==> config.mk <==
export PLATFORM = ihp-sg13g2
export DESIGN_NAME = decodificador_tramas_uart_flat
export DESIGN_NICKNAME = d
export VERILOG_FILES = /design/src/rtl/decodificador_tramas_uart_pkg.sv /design/src/rtl/decodificador_tramas_uart_if.sv /design/src/rtl/decodificador_tramas_uart_temporizador.sv /design/src/rtl/decodificador_tramas_uart.sv /design/src/flat_wrapper.sv
export SDC_FILE = /design/constraint.sdc
export NUM_CORES = 1
export LEC_CHECK = 0
export ABC_AREA = 1
export BUFFER_PORTS_ARGS = -buffer_cell sg13g2_buf_2
export CAP_MARGIN = 20
export CORE_ASPECT_RATIO = 0.7
export CORE_UTILIZATION = 47
export CTS_CLUSTER_SIZE = 7
export DETAILED_ROUTE_END_ITERATION = 10
export GPL_TIMING_DRIVEN = 0
export MAX_ROUTING_LAYER = Metal4
export PLACE_DENSITY = 0.66
export SLEW_MARGIN = 20
export SYNTH_ARGS = -nofsm -noshare
export SYNTH_HDL_FRONTEND = slang
export SYNTH_SLANG_ARGS = --single-unit
==> constraint.sdc <==
create_clock -name reloj -period 1.9 [get_ports reloj]
set_clock_uncertainty 0.05 [all_clocks]
set_input_delay 0.095 -clock reloj [delete_from_list [all_inputs] [get_ports reloj]]
set_output_delay 0.095 -clock reloj [all_outputs]
set_load 0.02 [all_outputs]
==> src/rtl/decodificador_tramas_uart_pkg.sv <==
// Shared types for the UART frame decoder: FSM states, error codes and the default start-of-frame byte.
package paquete_tramas_uart;

  localparam logic [7:0] CABECERA_DEF = 8'hA5;

  typedef enum logic [2:0] {
    BUSCAR_CABECERA,
    LEER_LONGITUD,
    LEER_CARGA,
    LEER_CHECKSUM,
    ENTREGAR
  } estado_t;

  // Exactly one error source can fire per cycle, so a single code feeds all pulses.
  typedef enum logic [2:0] {
    ERR_NINGUNO,
    ERR_CHECKSUM,
    ERR_LONGITUD,
    ERR_TIMEOUT,
    ERR_PERDIDO
  } codigo_error_t;

endpackage

==> src/rtl/decodificador_tramas_uart_if.sv <==
// Byte-in / payload-out bundle between the UART receiver, the frame decoder and the command logic.
interface decodificador_tramas_uart_if #(
  parameter int ANCHO_DATO = 8
);
  logic                  datoValido;
  logic [ANCHO_DATO-1:0] datoRecibido;
  logic                  salidaListo;
  logic                  salidaValido;
  logic [ANCHO_DATO-1:0] salidaDato;
  logic                  salidaUltimo;
  logic                  errorChecksum;
  logic                  errorLongitud;
  logic                  errorTimeout;
  logic                  bytePerdido;
  logic [7:0]            contadorErrores;

  modport master (
    output datoValido, datoRecibido, salidaListo,
    input  salidaValido, salidaDato, salidaUltimo,
    input  errorChecksum, errorLongitud, errorTimeout, bytePerdido, contadorErrores
  );

  modport slave (
    input  datoValido, datoRecibido, salidaListo,
    output salidaValido, salidaDato, salidaUltimo,
    output errorChecksum, errorLongitud, errorTimeout, bytePerdido, contadorErrores
  );
endinterface

==> src/rtl/decodificador_tramas_uart_temporizador.sv <==
// Inter-byte idle timer: counts enabled cycles since the last clear and flags the final allowed cycle.
module temporizador_inactividad #(
  parameter int CICLOS_TIMEOUT = 104170
) (
  input  logic reloj,
  input  logic reinicio,
  input  logic limpiar,
  input  logic habilitar,
  output logic expirado
);
  localparam int ANCHO = $clog2(CICLOS_TIMEOUT);
  localparam logic [ANCHO-1:0] LIMITE = ANCHO'(CICLOS_TIMEOUT - 1);
  localparam logic [ANCHO-1:0] UNO = ANCHO'(1);

  logic [ANCHO-1:0] cuenta_q, cuenta_d;

  // A clear in the expiry cycle suppresses the expiry, so an arriving byte wins.
  always_comb begin
    expirado = habilitar && !limpiar && (cuenta_q == LIMITE);
    cuenta_d = cuenta_q;
    if (limpiar || expirado) begin
      cuenta_d = '0;
    end else if (habilitar) begin
      cuenta_d = cuenta_q + UNO;
    end
  end

  always_ff @(posedge reloj) begin
    if (!reinicio) begin
      cuenta_q <= '0;
    end else begin
      cuenta_q <= cuenta_d;
    end
  end
endmodule

==> src/rtl/decodificador_tramas_uart.sv <==
// Frames received UART bytes as [CABECERA][LEN][payload][CHK], checks them and streams
// the buffered payload downstream with valid/ready/last; bad frames raise error pulses.
module decodificador_tramas_uart
  import paquete_tramas_uart::*;
#(
  parameter int                    ANCHO_DATO     = 8,
  parameter int                    MAX_CARGA      = 16,
  parameter logic [ANCHO_DATO-1:0] CABECERA       = CABECERA_DEF,
  parameter int                    CICLOS_TIMEOUT = 104170
) (
  input logic                      reloj,
  input logic                      reinicio,
  decodificador_tramas_uart_if.slave bus
);
  localparam int ANCHO_IDX = $clog2(MAX_CARGA + 1);
  localparam int ANCHO_PTR = $clog2(MAX_CARGA);
  localparam logic [ANCHO_DATO-1:0] LEN_MAX = ANCHO_DATO'(MAX_CARGA);
  localparam logic [ANCHO_IDX-1:0]  UNO     = ANCHO_IDX'(1);

  estado_t                 estado_q, estado_d;
  codigo_error_t           codigo;
  logic [ANCHO_IDX-1:0]    indice_q, indice_d, longitud_q, longitud_d, siguiente;
  logic [ANCHO_DATO-1:0]   chk_q, chk_d;
  logic [ANCHO_DATO-1:0]   buffer_q [MAX_CARGA];
  logic [ANCHO_DATO-1:0]   buffer_d [MAX_CARGA];
  logic                    valido_q, valido_d, ultimo_q, ultimo_d;
  logic [ANCHO_DATO-1:0]   dato_q, dato_d;
  logic                    err_chk_q, err_chk_d, err_len_q, err_len_d;
  logic                    err_tmo_q, err_tmo_d, perdido_q, perdido_d;
  logic [7:0]              contador_q, contador_d;
  logic                    limpiar, habilitar, expirado;

  // Holding the timer clear while searching means every frame starts its gap count from zero.
  assign limpiar   = bus.datoValido || (estado_q == BUSCAR_CABECERA);
  assign habilitar = (estado_q == LEER_LONGITUD) || (estado_q == LEER_CARGA) ||
                     (estado_q == LEER_CHECKSUM);

  temporizador_inactividad #(.CICLOS_TIMEOUT(CICLOS_TIMEOUT)) u_temporizador (
    .reloj    (reloj),
    .reinicio (reinicio),
    .limpiar  (limpiar),
    .habilitar(habilitar),
    .expirado (expirado)
  );

  always_comb begin
    estado_d   = estado_q;
    indice_d   = indice_q;
    longitud_d = longitud_q;
    chk_d      = chk_q;
    buffer_d   = buffer_q;
    valido_d   = valido_q;
    dato_d     = dato_q;
    ultimo_d   = ultimo_q;
    codigo     = ERR_NINGUNO;
    siguiente  = indice_q + UNO;
    case (estado_q)
      BUSCAR_CABECERA: begin
        if (bus.datoValido && bus.datoRecibido == CABECERA) begin
          estado_d = LEER_LONGITUD;
        end
      end
      LEER_LONGITUD: begin
        if (bus.datoValido) begin
          chk_d = bus.datoRecibido;
          if (bus.datoRecibido == '0 || bus.datoRecibido > LEN_MAX) begin
            codigo   = ERR_LONGITUD;
            estado_d = BUSCAR_CABECERA;
          end else begin
            longitud_d = ANCHO_IDX'(bus.datoRecibido);
            indice_d   = '0;
            estado_d   = LEER_CARGA;
          end
        end else if (expirado) begin
          codigo   = ERR_TIMEOUT;
          estado_d = BUSCAR_CABECERA;
        end
      end
      LEER_CARGA: begin
        if (bus.datoValido) begin
          buffer_d[indice_q[ANCHO_PTR-1:0]] = bus.datoRecibido;
          chk_d = chk_q ^ bus.datoRecibido;
          if (indice_q == longitud_q - UNO) begin
            estado_d = LEER_CHECKSUM;
          end else begin
            indice_d = siguiente;
          end
        end else if (expirado) begin
          codigo   = ERR_TIMEOUT;
          estado_d = BUSCAR_CABECERA;
        end
      end
      LEER_CHECKSUM: begin
        if (bus.datoValido) begin
          if (bus.datoRecibido == chk_q) begin
            estado_d = ENTREGAR;
            indice_d = '0;
            valido_d = 1'b1;
            dato_d   = buffer_q[0];
            ultimo_d = (longitud_q == UNO);
          end else begin
            codigo   = ERR_CHECKSUM;
            estado_d = BUSCAR_CABECERA;
          end
        end else if (expirado) begin
          codigo   = ERR_TIMEOUT;
          estado_d = BUSCAR_CABECERA;
        end
      end
      ENTREGAR: begin
        if (bus.datoValido) begin
          codigo = ERR_PERDIDO;
        end
        if (valido_q && bus.salidaListo) begin
          if (ultimo_q) begin
            valido_d = 1'b0;
            ultimo_d = 1'b0;
            dato_d   = '0;
            estado_d = BUSCAR_CABECERA;
          end else begin
            indice_d = siguiente;
            dato_d   = buffer_q[siguiente[ANCHO_PTR-1:0]];
            ultimo_d = (siguiente == longitud_q - UNO);
          end
        end
      end
      default: estado_d = BUSCAR_CABECERA;
    endcase
    err_chk_d  = (codigo == ERR_CHECKSUM);
    err_len_d  = (codigo == ERR_LONGITUD);
    err_tmo_d  = (codigo == ERR_TIMEOUT);
    perdido_d  = (codigo == ERR_PERDIDO);
    contador_d = contador_q;
    if (codigo != ERR_NINGUNO && contador_q != 8'hFF) begin
      contador_d = contador_q + 8'd1;
    end
  end

  always_ff @(posedge reloj) begin
    if (!reinicio) begin
      estado_q   <= BUSCAR_CABECERA;
      indice_q   <= '0;
      longitud_q <= '0;
      chk_q      <= '0;
      valido_q   <= 1'b0;
      dato_q     <= '0;
      ultimo_q   <= 1'b0;
      err_chk_q  <= 1'b0;
      err_len_q  <= 1'b0;
      err_tmo_q  <= 1'b0;
      perdido_q  <= 1'b0;
      contador_q <= '0;
    end else begin
      estado_q   <= estado_d;
      indice_q   <= indice_d;
      longitud_q <= longitud_d;
      chk_q      <= chk_d;
      valido_q   <= valido_d;
      dato_q     <= dato_d;
      ultimo_q   <= ultimo_d;
      err_chk_q  <= err_chk_d;
      err_len_q  <= err_len_d;
      err_tmo_q  <= err_tmo_d;
      perdido_q  <= perdido_d;
      contador_q <= contador_d;
    end
  end

  // Payload storage needs no reset: it is only read after a full frame has been written.
  always_ff @(posedge reloj) begin
    buffer_q <= buffer_d;
  end

  assign bus.salidaValido    = valido_q;
  assign bus.salidaDato      = dato_q;
  assign bus.salidaUltimo    = ultimo_q;
  assign bus.errorChecksum   = err_chk_q;
  assign bus.errorLongitud   = err_len_q;
  assign bus.errorTimeout    = err_tmo_q;
  assign bus.bytePerdido     = perdido_q;
  assign bus.contadorErrores = contador_q;
endmodule
==> src/flat_wrapper.sv <==
// flat-port wrapper written by rule: the top's interface ports become plain ports
module decodificador_tramas_uart_flat import paquete_tramas_uart::*;
#(
  parameter int                    ANCHO_DATO     = 8,
  parameter int                    MAX_CARGA      = 16,
  parameter logic [ANCHO_DATO-1:0] CABECERA       = CABECERA_DEF,
  parameter int                    CICLOS_TIMEOUT = 104170
)
  (reloj, reinicio, bus_datoValido, bus_datoRecibido, bus_salidaListo, bus_salidaValido, bus_salidaDato, bus_salidaUltimo, bus_errorChecksum, bus_errorLongitud, bus_errorTimeout, bus_bytePerdido, bus_contadorErrores);
  decodificador_tramas_uart_if #(.ANCHO_DATO(ANCHO_DATO)) bus_i ();
  input logic reloj;
  input logic reinicio;
  input wire logic [$bits(bus_i.datoValido)-1:0] bus_datoValido;
  input wire logic [$bits(bus_i.datoRecibido)-1:0] bus_datoRecibido;
  input wire logic [$bits(bus_i.salidaListo)-1:0] bus_salidaListo;
  output wire logic [$bits(bus_i.salidaValido)-1:0] bus_salidaValido;
  output wire logic [$bits(bus_i.salidaDato)-1:0] bus_salidaDato;
  output wire logic [$bits(bus_i.salidaUltimo)-1:0] bus_salidaUltimo;
  output wire logic [$bits(bus_i.errorChecksum)-1:0] bus_errorChecksum;
  output wire logic [$bits(bus_i.errorLongitud)-1:0] bus_errorLongitud;
  output wire logic [$bits(bus_i.errorTimeout)-1:0] bus_errorTimeout;
  output wire logic [$bits(bus_i.bytePerdido)-1:0] bus_bytePerdido;
  output wire logic [$bits(bus_i.contadorErrores)-1:0] bus_contadorErrores;
  assign bus_i.datoValido = bus_datoValido;
  assign bus_i.datoRecibido = bus_datoRecibido;
  assign bus_i.salidaListo = bus_salidaListo;
  assign bus_salidaValido = bus_i.salidaValido;
  assign bus_salidaDato = bus_i.salidaDato;
  assign bus_salidaUltimo = bus_i.salidaUltimo;
  assign bus_errorChecksum = bus_i.errorChecksum;
  assign bus_errorLongitud = bus_i.errorLongitud;
  assign bus_errorTimeout = bus_i.errorTimeout;
  assign bus_bytePerdido = bus_i.bytePerdido;
  assign bus_contadorErrores = bus_i.contadorErrores;
  decodificador_tramas_uart #(.ANCHO_DATO(ANCHO_DATO), .MAX_CARGA(MAX_CARGA), .CABECERA(CABECERA), .CICLOS_TIMEOUT(CICLOS_TIMEOUT)) u_core (.reloj(reloj), .reinicio(reinicio), .bus(bus_i));
endmodule
======== Yosys cells after proc, flatten, opt, wreduce, memory -nomap -nowiden ========
Index checks and enable logic that the tools add are counted.
word-level totals
  flip-flop bits (word level) ............. 188
  input port bits ......................... 12
  output and inout bits ................... 22
  word-level logic and storage cells ...... 146
cells by class
  add/subtract/negate cells ............... 4
  $lt $le $gt $ge ......................... 4
  equality and inequality tests ........... 26
  multiplexer cells ....................... 52
  bitwise logic cells ..................... 5
  reductions and logical operators ........ 26
operator list
  kind                                                            number
  bitwise mux 128 bit                                             1
  2-to-1 mux 8 bit                                                9
  2-to-1 mux 5 bit                                                8
  2-to-1 mux 3 bit                                                12
  binary-select mux 8 bit (select 4 bit)                          1
  demux 8 bit (select 4 bit)                                      1
  one-hot mux 8 bit (2 select lines)                              2
  one-hot mux 5 bit (4 select lines)                              1
  adder 17 x 1 -> 17 bit (second input constant)                  1
  == test 17 bit (second input constant)                          1
  != test 2 bit (second input constant)                           8
  one-hot mux 3 bit (5 select lines)                              1
  == test 3 x 2 -> 1 bit (second input constant)                  4
  one-hot mux 3 bit (4 select lines)                              1
  == test 5 bit                                                   2
  >= comparator 5 bit (second input constant)                     2
  inverter 4 -> 5 bit                                             2
  2-to-1 mux 1 bit                                                9
  AND reduction 9 bit                                             1
  adder 8 x 1 -> 8 bit (second input constant)                    1
  == test 8 bit                                                   1
  == test 8 bit (second input constant)                           1
  greater-than comparator 8 x 5 -> 1 bit (second input constant)  1
  logical NOT 8 bit                                               1
  other kinds (25)                                                45

======== Longest topological paths before layout ========
Gate-level depths: netlist (run 1).
  depth after elaboration ................. 10
  gate-level depth with buffers ........... 13
  mapped depth without buffers ............ 13

======== Modules after synthesis ========
Synthesis (run 1) repeated with hierarchy kept, for this count alone.
unflattened totals
  cells, all modules ...................... 1054
  area, all modules ....................... 16867.8 sq um
by module, submodules not included
  module                     instances  cells each  area an instance (sq um)  sequential area each (sq um)
  decodificador_tramas_uart  1          952         15336.5                   8377.1
  temporizador_inactividad   1          102         1531.4                    832.8

======== Least setup slack after synthesis (run 1) ========
Ideal clock, no wire load.
  path kind ............................... flip-flop to flip-flop
  start point ............................. register u_core.estado_q[2]
  end point ............................... register u_core.u_temporizador.cuenta_q[16]
  library setup time ...................... 118 ps
  arrival ................................. 1333 ps
  required time ........................... 1732 ps
  path slack .............................. 398 ps
  cell stages (with the launch flop) ...... 12
  buffers on the path ..................... 1
  clock period less this slack ............ 1502 ps
  cells stage by stage .................... dfrbpq_1 > buf_16 > inv_8 > nor2b_2 > nand4_1 > nor3_2 > nand4_1 > nor3_2 > nand2_2 > nor2_2 > nand3_1 > nor2b_2
between the ends
  word-level cells in the longest chain between the ends .. 7
  elaborated cells between the ends (all ways) .. 12
  classes of those cells .................. eq/ne: 3; reduce/logical: 9
RTL lines
  item                                                   RTL line                                                                       source
  start, declared                                        decodificador_tramas_uart.sv:20                                                estado_t estado_q, estado_d;
  start signal, assigned                                 decodificador_tramas_uart.sv:154                                               estado_q <= estado_d;
  == test 3 x 1 -> 1 bit, or another cell as far along   decodificador_tramas_uart.sv:35                                                assign habilitar = (estado_q == LEER_LONGITUD) || (estado_q == LEER_CARGA) ||
  logical OR 1 bit (on tied branches)                    decodificador_tramas_uart.sv:35, decodificador_tramas_uart.sv:34
  logical OR 1 bit or logical NOT 1 bit (tied branches)  decodificador_tramas_uart.sv:35, decodificador_tramas_uart_temporizador.sv:19
  logical AND 1 bit (2 in a row)                         decodificador_tramas_uart_temporizador.sv:19                                   expirado = habilitar && !limpiar && (cuenta_q == LIMITE);
  logical OR 1 bit                                       decodificador_tramas_uart_temporizador.sv:21                                   if (limpiar || expirado) begin
  OR reduction 2 bit (no line)                           n/a
  end signal, assigned                                   decodificador_tramas_uart_temporizador.sv:32                                   cuenta_q <= cuenta_d;
  end, declared                                          decodificador_tramas_uart_temporizador.sv:15                                   logic [ANCHO-1:0] cuenta_q, cuenta_d;
Several ways; a longest one is shown, not always the timed one.
A chain may end at the register's enable or synchronous reset.

======== Worst setup path in the final report (run 1) ========
  start point ............................. register u_core.indice_q[0]
  end point ............................... register u_core.dato_q[7] (netlist: u_core.bus.salidaDato[7])
between the ends
  word-level cells in the longest chain between the ends .. 8
RTL lines
  item                                                 RTL line                          source
  start, declared                                      decodificador_tramas_uart.sv:22   logic [ANCHO_IDX-1:0] indice_q, indice_d, longitud_q, longitud_d, siguiente;
  start signal, assigned                               decodificador_tramas_uart.sv:155  indice_q <= indice_d;
  adder 5 x 1 -> 5 bit                                 decodificador_tramas_uart.sv:56   siguiente = indice_q + UNO;
  inverter 4 -> 5 bit (not written as such)            decodificador_tramas_uart.sv:122  dato_d = buffer_q[siguiente[ANCHO_PTR-1:0]];
  binary-select mux 8 bit (select 4 bit)               decodificador_tramas_uart.sv:122
  2-to-1 mux 8 bit (not written as such) (2 in a row)  decodificador_tramas_uart.sv:122
  2-to-1 mux 8 bit                                     decodificador_tramas_uart.sv:115  if (ultimo_q) begin
  2-to-1 mux 8 bit                                     decodificador_tramas_uart.sv:114  if (valido_q && bus.salidaListo) begin
  one-hot mux 8 bit (2 select lines)                   decodificador_tramas_uart.sv:57   case (estado_q)
  end signal, assigned                                 decodificador_tramas_uart.sv:159  dato_q <= dato_d;
  end, declared                                        decodificador_tramas_uart.sv:27   logic [ANCHO_DATO-1:0] dato_q, dato_d;
Every way passes these cells. The select of a mux whose other input is x is not followed.

==> results of run 1 <==
==> metrics by stage <==
stage / worst slack, ps / power, mW / cells / hold slack (ps)
6_report: 93.22 / 9.553 / 1390 / 19.56
3_3_place_gp: -213.6 / 5.752 / 1217 / 227.6
3_5_place_dp: -362.4 / 5.776 / 1282 / 232.5
2_1_floorplan: 398.3 / 5.664 / 1187 / 218.0
4_1_cts: -1.159 / 9.542 / 1352 / 5.451
5_1_grt: -1.275 / 9.765 / 1390 / 29.84
==> cell families after synthesis <==
family                 Yosys count
AO/OA/AOI/OAI                  289
XOR/XNOR                        21
buffers and inverters          115
flip-flops                     188
other                            1
AND/OR/NAND/NOR                386
==> cell type report <==
type	instances	area [sq um]	share of cell area
buffer	62	573.4	0.02765
clock buffer	49	1504	0.07255
clock inverter	4	21.77	0.001050
inverter	50	292.1	0.01409
multi-input combinational	696	6285	0.3031
sequential	188	9214	0.4444
tie	188	1364	0.06581
timing repair buffer	153	1479	0.07132
==> path summary, 6_finish.rpt <==
check / startpoint / endpoint
max: u_core.indice_q[0]$_SDFFE_PN0P_ / u_core.bus.salidaDato[7]$_SDFFE_PN0P_
min: bus_salidaListo / u_core.estado_q[2]$_SDFFE_PN0P_
max reg2reg: u_core.indice_q[0]$_SDFFE_PN0P_ / u_core.bus.salidaDato[7]$_SDFFE_PN0P_
min reg2reg: u_core.buffer_q[47]$_DFFE_PP_ / u_core.buffer_q[47]$_DFFE_PP_
==> synth_stat cells (all sizes together) <==
cell type / number / area [sq um]
nor2: 63 / 475.4
buf: 65 / 558.8
a22oi: 55 / 596.7
nand4: 19 / 206.8
xnor2: 10 / 145.2
nand3: 14 / 127.0
nor4: 7 / 76.20
tiehi: 1 / 7.258
nor3: 46 / 431.8
and3: 1 / 12.70
a21oi: 73 / 662.3
inv: 50 / 284.9
nand2b: 4 / 36.29
xor2: 11 / 159.7
nor2b: 18 / 170.6
and2: 3 / 27.22
a221oi: 1 / 14.52
nand2: 211 / 1549
dfrbpq: 188 / 9210
o21ai: 159 / 1442
a21o: 1 / 12.70
==> state kept, by name, indices dropped and copies added (netlist names) <==
signal / flops
u_core.buffer_q: 128
u_core.u_temporizador.cuenta_q: 17
u_core.bus.contadorErrores: 8
u_core.bus.salidaDato: 8
u_core.chk_q: 8
u_core.indice_q: 5
u_core.longitud_q: 5
u_core.estado_q: 3
u_core.bus.bytePerdido: 1
u_core.bus.errorChecksum: 1
u_core.bus.errorLongitud: 1
u_core.bus.errorTimeout: 1
u_core.bus.salidaUltimo: 1
u_core.bus.salidaValido: 1
==> power by group <==
group          switching [mW]  total (mW)  internal [mW]
combinational           0.231       0.329         0.0978
sequential             0.0196        5.43           5.41
clock                    1.29        3.79           2.51
total                    1.54        9.55           8.02
==> worst reg2reg max path, delay by kind of cell, from the launching register on <==
family                 cells  stage delay (ps)
buffers and inverters      5              580
AO/OA/AOI/OAI              3              430
AND/OR/NAND/NOR            4              400
flip-flops                 1              210
==> repair_timing <==
item | CTS | global route
endpoints found under the hold margin | 21 | 0
endpoints found under the setup margin | 136 | 120
gates resized for setup | 55 | 46
pin swaps | 12 | 15
cloned | 0 | 0
setup buffers | 8 | 39
hold buffers | 11 | 0
==> routing by layer <==
metal   vias up  GRT usage  wire [um]
Metal3      209     0.2064      20820
Metal5        -          -          0
Metal2     3789     0.2125      17440
Metal1     4159          -          -
Metal4        0   0.001152       1207
==> out/metrics.cfg, run 1 <==
[placed_design]
hpwl_um=29460
globalplace.congestion=0.5443
io_buffers=30
place_area_sq_um=18310

[sta]
hold_viol_final=0
min_period_ps=1807
fin_crit_sh=0.9509
timing.fmax_ghz=0.5535
finalSetupTns_ps=0
tightest_slew_ps=326.3
drv_fanout=1
relSlewSlack=0.8699
maxSlewViolCount=0
setup-violations-final=0

[worst_setup_path]
worstRegToRegCells=12
worstPathCellList=inv_1, nor2_1, buf_1, buf_4, buf_1, buf_2, nand2_1, nand4_1, a21oi_1, nor3_1, o21ai_1, a21oi_1
critPathKind=reg -> reg
worstPathArrival_ps=2010
required_ps=2100
critPathSlowestCell=nand4_1
critPathBufInv=5
path_max_fanout=8
critical_path.max_stage_delay_ps=240
startpoint_type=register
cp_top_family=buffers and inverters
cp-end-kind=register
rrSetupSlack_ps=90
crit_cells=12

[run_status]
status=complete, but fails checks
violations=max-fanout violations

[global_route]
grt_pass1_wl_um=58100
grt_pass1_vias=8240
grt_max_degree=17
grt_overflow=0
antenna_found_initial=0
grt.total_usage=0.1454

[run]
drv_cap=0

[clock_tree]
clk_path_buf_depth=3
path_clk_slew_ps=30
cts-root-buf=buf_8
clkLatencyLatePin_ps=380
cts_buffers=49
htreeDepth=5
cts.sink_count=188
tritoncts=done

[synthesis]
synth_cell_type_count=29
synth-compound-area-share=0.1684
yosys.area_share.simple=0.1921
syn-cell-area_sq_um=16210
synth_mux_area_frac=0
syn_area_per_cell_sq_um=16.21
synth_cells=1000
synth_xor_area_frac=0.01881
synth_comb_area_leader=simple AND/OR/NAND/NOR gates
yosysSeqAreaShare=0.5682
ys_warn_count=1
synth-seq-cells=188

[final_layout]
layout-drive-gt1-share=0.1410
final_net_count=1400
area_growth_syn_to_layout_pct=27.90
final_util=0.6197
design_area_sq_um=20730
diodes=0
fillers=1779
final_cell_mix=nand2_1 (188), tiehi (188), dfrbpq_1 (186)

[detailed_routing]
vias=8157
drc=0
drtIter0Drc=482
ant_nets=0
first_pass_iters=5
totalWireLength_um=39470
vias_per_cell=5.868
wire_per_inst_um=28.40

[power_and_ir_drop]
vdd_drop_max_v=0.01283
cellPowerDensity_nw_per_um2=460.7
leakage_nw=900.5

[floorplan]
nWellTaps=0
start_util=0.4845
die_area_sq_um=48920
fp.coreArea_sq_um=33460
die_w_um=257.0
rows=40
dieHeight_um=190.4
io_pins=34

[worst_hold_path]
hold_class=in -> reg
whs_path_depth=5

Power figures use the tool's default switching activity.
==> run 2: changes to the inputs <==
--- a/config.mk
+++ b/config.mk
@@ -8,7 +8,6 @@
 export ABC_AREA = 1
 export BUFFER_PORTS_ARGS = -buffer_cell sg13g2_buf_2
 export CAP_MARGIN = 20
-export CORE_ASPECT_RATIO = 0.7
 export CORE_UTILIZATION = 47
 export CTS_CLUSTER_SIZE = 7
 export DETAILED_ROUTE_END_ITERATION = 10
==> run 2 against run 1 <==
The run still ends with max-fanout violations unresolved; combinational power is 4% lower; non-clock buffer count is 20 lower; sequential power hardly changed; critical path depth is 1 higher; utilization is 1.1 points lower; cell count is 1.4% lower; critical path type unchanged.
==> out/metrics.cfg, run 2 (same netlist as run 1, synthesis figures left out) <==
[power_and_ir_drop]
leakage_nw=920.7  ; +2.2%
switchingPower_mw=1.473  ; -4.1%
cellPowerDensity_nw_per_um2=463.6  ; +0.61%
p_clk_frac=0.394  ; -0.003
seq_power_share=0.573  ; +0.004
vdd_drop_max_v=0.008873  ; -31%
power_switching_share=0.1553  ; -0.005462
p_comb_frac=0.033  ; about the same
power.internal_mw=8.012  ; about the same

[floorplan]
io_pins=34  ; unchanged
nWellTaps=0  ; unchanged
dieHeight_um=220.7  ; +16%
start_util=0.4822  ; -0.002301
die_area_sq_um=48710  ; -0.43%
die_w_um=220.7  ; -14%
rows=48  ; +20%
fp.coreArea_sq_um=33620  ; +0.48%

[worst_setup_path]
startpoint_type=register
worstPathCellList=buf_16, nor2_1, inv_1, nor2_1, buf_2, buf_4, nand2_1, inv_2, nor2_1, inv_2, buf_1, a21oi_1, dlygate4sd3_1
worstPathArrival_ps=1970  ; -40 ps
cp_top_family=buffers and inverters
critPathKind=reg -> reg
crit_top_cell=nor2_1
critical_path.max_stage_delay_ps=390  ; +150 ps
path_max_fanout=8  ; unchanged
critPathBufInv=8  ; +3
critPathSlowestCell=dlygate4sd3_1
cp-end-kind=register
required_ps=2100  ; about the same

[final_layout]
layout-drive-gt1-share=0.1350  ; -0.005971
design_area_sq_um=20460  ; -1.3%
final_net_count=1380  ; -1.4%
final_cell_mix=nand2_1 (190), tiehi (188), dfrbpq_1 (186)
fillers=1815  ; +2.0%
largest_register_ffs=128  ; unchanged
final_util=0.6087  ; -0.01099
mostFrequentLayoutCell=nand2_1
area_growth_syn_to_layout_pct=26.24
diodes=0  ; unchanged
top_register=u_core.buffer_q
reg.largest.list=u_core.buffer_q x128, u_core.u_temporizador.cuenta_q x17

[detailed_routing]
drc=0  ; unchanged
metal4_wirelength_um=1634  ; +35%
ant_nets=0  ; unchanged
wl_metal2_um=18030  ; +3.4%
totalWireLength_um=36990  ; -6.3%
wire_per_inst_um=27.00  ; -4.9%
vias=8061  ; -1.2%
first_pass_iters=6  ; +1
drtIter0Drc=444  ; -7.9%
vias_per_cell=5.884  ; +0.27%
metal3WireLength_um=17330  ; -17%

[run]
drv_cap=0  ; unchanged

[placed_design]
globalplace.congestion=0.5450  ; +0.13%
io_buffers=30  ; unchanged
hpwl_um=27390  ; -7.0%
place_area_sq_um=18310  ; unchanged

[clock_tree]
cts_buffers=49  ; unchanged
tritoncts=done
clk_path_buf_depth=3  ; unchanged
cts-root-buf=buf_8
htreeDepth=5  ; unchanged
clkLatencyLatePin_ps=370  ; about the same
cts.sink_count=188  ; unchanged
path_clk_slew_ps=30  ; about the same

[sta]
timing.fmax_ghz=0.5658  ; +2.2%
drv_fanout=1  ; unchanged
fin_crit_sh=0.9302  ; -0.02069
rsz0062_at_grt=yes
tightest_slew_ps=337.9  ; +11.59 ps
hold_viol_final=0  ; unchanged
relSlewSlack=0.8653  ; -0.004622
setup-violations-final=0  ; unchanged
hold_slack_ps=49.41  ; +29.84 ps
maxSlewViolCount=0  ; unchanged
finalSetupTns_ps=0  ; unchanged
min_period_ps=1767  ; -39.30 ps

[global_route]
grt_max_degree=17  ; unchanged
antenna_found_initial=0  ; unchanged
grt.total_usage=0.1407  ; -0.004781
grt_pass1_wl_um=56220  ; -3.2%
grt_overflow=0  ; unchanged
grt_pass1_vias=8152  ; -1.1%

[worst_hold_path]
hold_class=in -> reg

[run_status]
violations=max-fanout violations
status=complete, but fails checks

[run 2: cell types whose count changed in the layout (fill, tap and decap cells not counted)]
cell,previous run,this run
inv_1,51,50
nand2_1,188,190
a21oi_2,5,1
buf_2,76,77
nand2_2,23,21
nor3_1,39,36
inv_2,1,3
a21oi_1,68,72
buf_1,106,95
buf_8,40,35
inv_4,1,0
nor3_2,7,10
buf_4,14,9
[run 2: cell type report]
cell class	instances	area (sq um)	area share
flip-flops and latches	188	9214	0.4503
tie cells	188	1364	0.06668
inverters	50	290.3	0.01419
multi-input cells	696	6278	0.3068
clock inverters	4	21.77	0.001064
plain buffers	62	546.1	0.02669
clock buffers	49	1504	0.07351
repair buffers	133	1245	0.06083
[run 2: tightest hold or removal path: stages]
cell	delay, ps
buf_1	90
xor2_1	100
a21oi_1	80
a21oi_1	60
[run 2: worst paths after layout]
check	start	endpoint	slack [ps]	cells after the start
min	bus_datoRecibido[6]	u_core.chk_q[6]$_SDFFE_PN0P_	50	4
min reg2reg	u_core.buffer_q[79]$_DFFE_PP_	u_core.buffer_q[79]$_DFFE_PP_	240	2
max reg2reg	u_core.estado_q[2]$_SDFFE_PN0P_	u_core.chk_q[0]$_SDFFE_PN0P_	130	13
max	u_core.estado_q[2]$_SDFFE_PN0P_	u_core.chk_q[0]$_SDFFE_PN0P_	130	13
[run 2: repair_timing]
action	in CTS	in global routing
endpoints found under the hold margin	17	0
pin swaps	5	9
endpoints found under the setup margin	105	130
hold buffers	11	0
gates resized for setup	47	31
setup buffers	14	13
[run 2: power by group through the flow]
stage | logic (mW) | registers (mW) | clock network, mW
2_1_floorplan | 0.185 | 5.48 | 0
3_3_place_gp | 0.269 | 5.48 | 0
3_5_place_dp | 0.289 | 5.48 | 0
4_1_cts | 0.304 | 5.43 | 3.75
5_1_grt | 0.349 | 5.43 | 3.93
6_report | 0.315 | 5.43 | 3.74
[run 2: metrics by stage]
stage               power, mW  std cells  setup WS (ps)
detailed placement      5.770       1282         -328.5
CTS                     9.491       1359          1.080
finish                  9.486       1370          132.5
global placement        5.749       1217         -171.2
global route            9.714       1370         -5.826
floorplan               5.664       1187          398.3
[run 2: layer usage]
| metal | global-route usage | part of all wire |
|---|---|---|
| Metal5 | - | 0 |
| Metal4 | 0 | 0.044 |
| Metal3 | 0.1739 | 0.47 |
| Metal2 | 0.2390 | 0.49 |
==> run 3: changes to the inputs <==
--- a/config.mk
+++ b/config.mk
@@ -7,7 +7,6 @@
 export LEC_CHECK = 0
 export ABC_AREA = 1
 export BUFFER_PORTS_ARGS = -buffer_cell sg13g2_buf_2
-export CAP_MARGIN = 20
 export CORE_UTILIZATION = 47
 export CTS_CLUSTER_SIZE = 7
 export DETAILED_ROUTE_END_ITERATION = 10
==> constraint.sdc (replaced) <==
create_clock -name reloj -period 1.7 [get_ports reloj]
set_clock_uncertainty 0.05 [all_clocks]
set_input_delay 0.085 -clock reloj [delete_from_list [all_inputs] [get_ports reloj]]
set_output_delay 0.085 -clock reloj [all_outputs]
set_load 0.02 [all_outputs]
==> run 3 against run 2 <==
The run still ends with max-fanout violations unresolved; clock-buffer cell count stayed put; hold slack lost 7.0 ps; combinational power grew 17%; power up 12%; critical endpoint is now u_core.u_temporizador.cuenta_q[0]$_SDFFE_PP0P_; largest power group unchanged.
==> out/metrics.cfg, run 3 (same netlist as run 1, synthesis figures left out) <==
[sta]
hold_slack_ps=42.42  ; -6.987 ps
hold_viol_final=0  ; unchanged
setup_ws_ps=24.45  ; -108.1 ps
rsz0062_at_grt=yes
setup-violations-final=0  ; unchanged
maxSlewViolCount=0  ; unchanged
drv_fanout=1  ; unchanged
fin_crit_sh=0.9856  ; +0.05537
tightest_slew_ps=311.2  ; -26.67 ps
min_period_ps=1676  ; -91.93 ps
timing.fmax_ghz=0.5968  ; +5.5%
relSlewSlack=0.8759  ; +0.01063

[clock_tree]
cts.sink_count=188  ; unchanged
tritoncts=done
clk_path_buf_depth=3  ; unchanged
path_clk_slew_ps=30  ; about the same
htreeDepth=5  ; unchanged
cts_buffers=49  ; unchanged
clkLatencyLatePin_ps=370  ; about the same
cts-root-buf=buf_8

[floorplan]
dieHeight_um=220.7  ; unchanged
io_pins=34  ; unchanged
start_util=0.4822  ; unchanged
rows=48  ; unchanged
fp.coreArea_sq_um=33620  ; unchanged
nWellTaps=0  ; unchanged
die_w_um=220.7  ; unchanged
die_area_sq_um=48710  ; unchanged

[final_layout]
final_util=0.6279  ; +0.01916
layout-drive-gt1-share=0.1633  ; +0.02830
reg.largest.list=u_core.buffer_q x128, u_core.u_temporizador.cuenta_q x17
fillers=1742  ; -4.0%
mostFrequentLayoutCell=tiehi
diodes=0  ; unchanged
final_net_count=1412  ; +2.3%
final_cell_mix=tiehi (188), nand2_1 (186), dfrbpq_1 (182)
design_area_sq_um=21110  ; +3.1%
top_register=u_core.buffer_q
area_growth_syn_to_layout_pct=30.21
largest_register_ffs=128  ; unchanged

[detailed_routing]
metal3WireLength_um=17460  ; +0.77%
drc=0  ; unchanged
wire_per_inst_um=27.05  ; +0.18%
first_pass_iters=5  ; -1
metal4_wirelength_um=2190  ; +34%
totalWireLength_um=37920  ; +2.5%
vias_per_cell=5.946  ; +1.1%
vias=8336  ; +3.4%
top_layer=Metal4
wl_metal2_um=18270  ; +1.3%
ant_nets=0  ; unchanged
drtIter0Drc=514  ; +16%

[worst_setup_path]
crit_start=u_core.estado_q[2]$_SDFFE_PN0P_
cp-end-kind=register
critPathKind=reg -> reg
worst_r2r_startpoint=u_core.estado_q[2]$_SDFFE_PN0P_
critPathSlowestCell=dfrbpq_2
path_max_fanout=4  ; -4
crit_cells=18  ; +5
timing.rr.end=u_core.u_temporizador.cuenta_q[0]$_SDFFE_PP0P_
crit_top_cell=buf_1
critPathBufInv=15  ; +7
startpoint_type=register
required_ps=1890  ; -210 ps
cp_top_family=buffers and inverters
endpoint=u_core.u_temporizador.cuenta_q[0]$_SDFFE_PP0P_
rrSetupSlack_ps=20  ; -110 ps
worstPathCellList=inv_8, nor2b_2, buf_1, buf_1, buf_1, buf_1, buf_1, buf_1, buf_1, buf_1, buf_1, buf_1, buf_1, buf_1, buf_1, buf_1, nor2_1, nor3_1
worstPathArrival_ps=1860  ; -110 ps
worstRegToRegCells=18  ; +5
critical_path.max_stage_delay_ps=220  ; -170 ps

[placed_design]
io_buffers=30  ; unchanged
globalplace.congestion=0.5450  ; unchanged
place_area_sq_um=18310  ; unchanged
hpwl_um=27390  ; unchanged
post-place-ws_ps=-528.5  ; -200.0 ps

[power_and_ir_drop]
cellPowerDensity_nw_per_um2=503.0  ; +8.5%
vdd_drop_max_v=0.007741  ; -13%
finalPower_mw=10.62  ; +12%
leakage_nw=899.2  ; -2.3%

[run]
drv_cap=0  ; unchanged

[run_status]
violations=max-fanout violations
status=complete, but fails checks

[global_route]
grt_pass1_vias=8173  ; +0.26%
grt_overflow=0  ; unchanged
grt_max_degree=17  ; unchanged
antenna_found_initial=0  ; unchanged
grt_pass1_wl_um=56710  ; +0.86%
grt.total_usage=0.1419  ; +0.001240

[worst_hold_path]
hold_class=in -> reg

==> run 3: worst min-delay path, cell delays in order <==
cell and delay, ps:
buf_2 50, a21o_1 110, nand2_1 90, a21oi_1 60, nor2_1 40
==> run 3: through the flow <==
step	instances	TNS [ps]
after floorplan	1187	0
after global placement	1217	-11340
after detailed placement	1282	-42450
after CTS	1367	0
after global routing	1402	-223.0
final	1402	0
==> run 3: worst min path at each step <==
stage                             startpoint                         endpoint  slack, ps  cells after the start
3_3_place_gp   u_core.buffer_q[61]$_DFFE_PP_    u_core.buffer_q[61]$_DFFE_PP_        230                      2
6_report                     bus_salidaListo  u_core.estado_q[2]$_SDFFE_PN0P_         40                      5
3_5_place_dp                        reinicio     u_core.chk_q[0]$_SDFFE_PN0P_        220                      3
2_1_floorplan            bus_datoRecibido[0]  u_core.estado_q[0]$_SDFFE_PN0P_        220                      4
5_1_grt                      bus_salidaListo  u_core.estado_q[2]$_SDFFE_PN0P_         30                      5
4_1_cts                      bus_salidaListo  u_core.estado_q[2]$_SDFFE_PN0P_          3                      5
==> run 3: layer usage <==
layer / vias up / global-route usage
Metal5: - / -
Metal4: 0 / 0
Metal1: 4192 / -
Metal2: 3839 / 0.2428
Metal3: 305 / 0.1741
==> run 3: layout make-up <==
class                      instances  area, sq um  area share
sequential                       188         9221      0.4369
multi-input combinational        696         6412      0.3038
timing repair buffer             169         1767     0.08373
clock buffer                      49         1504     0.07126
tie                              188         1364     0.06464
buffer                            58        511.7     0.02424
inverter                          50        304.8     0.01444
clock inverter                     4        21.77    0.001032
==> run 3: timing repair <==
item / 4_1_cts / 5_1_grt
hold buffers: 13 / 0
hold endpoints to repair: 17 / 0
setup buffers: 22 / 39
resized for setup: 96 / 65
pin swaps: 16 / 33
endpoints found under the setup margin: 159 / 155
==> run 3: report_power, final <==
group / total [mW] / internal [mW] / switching (mW)
Combinational: 0.370 / 0.115 / 0.255
Clock: 4.17 / 2.80 / 1.37
Sequential: 6.08 / 6.05 / 0.0261
Total: 10.6 / 8.97 / 1.65
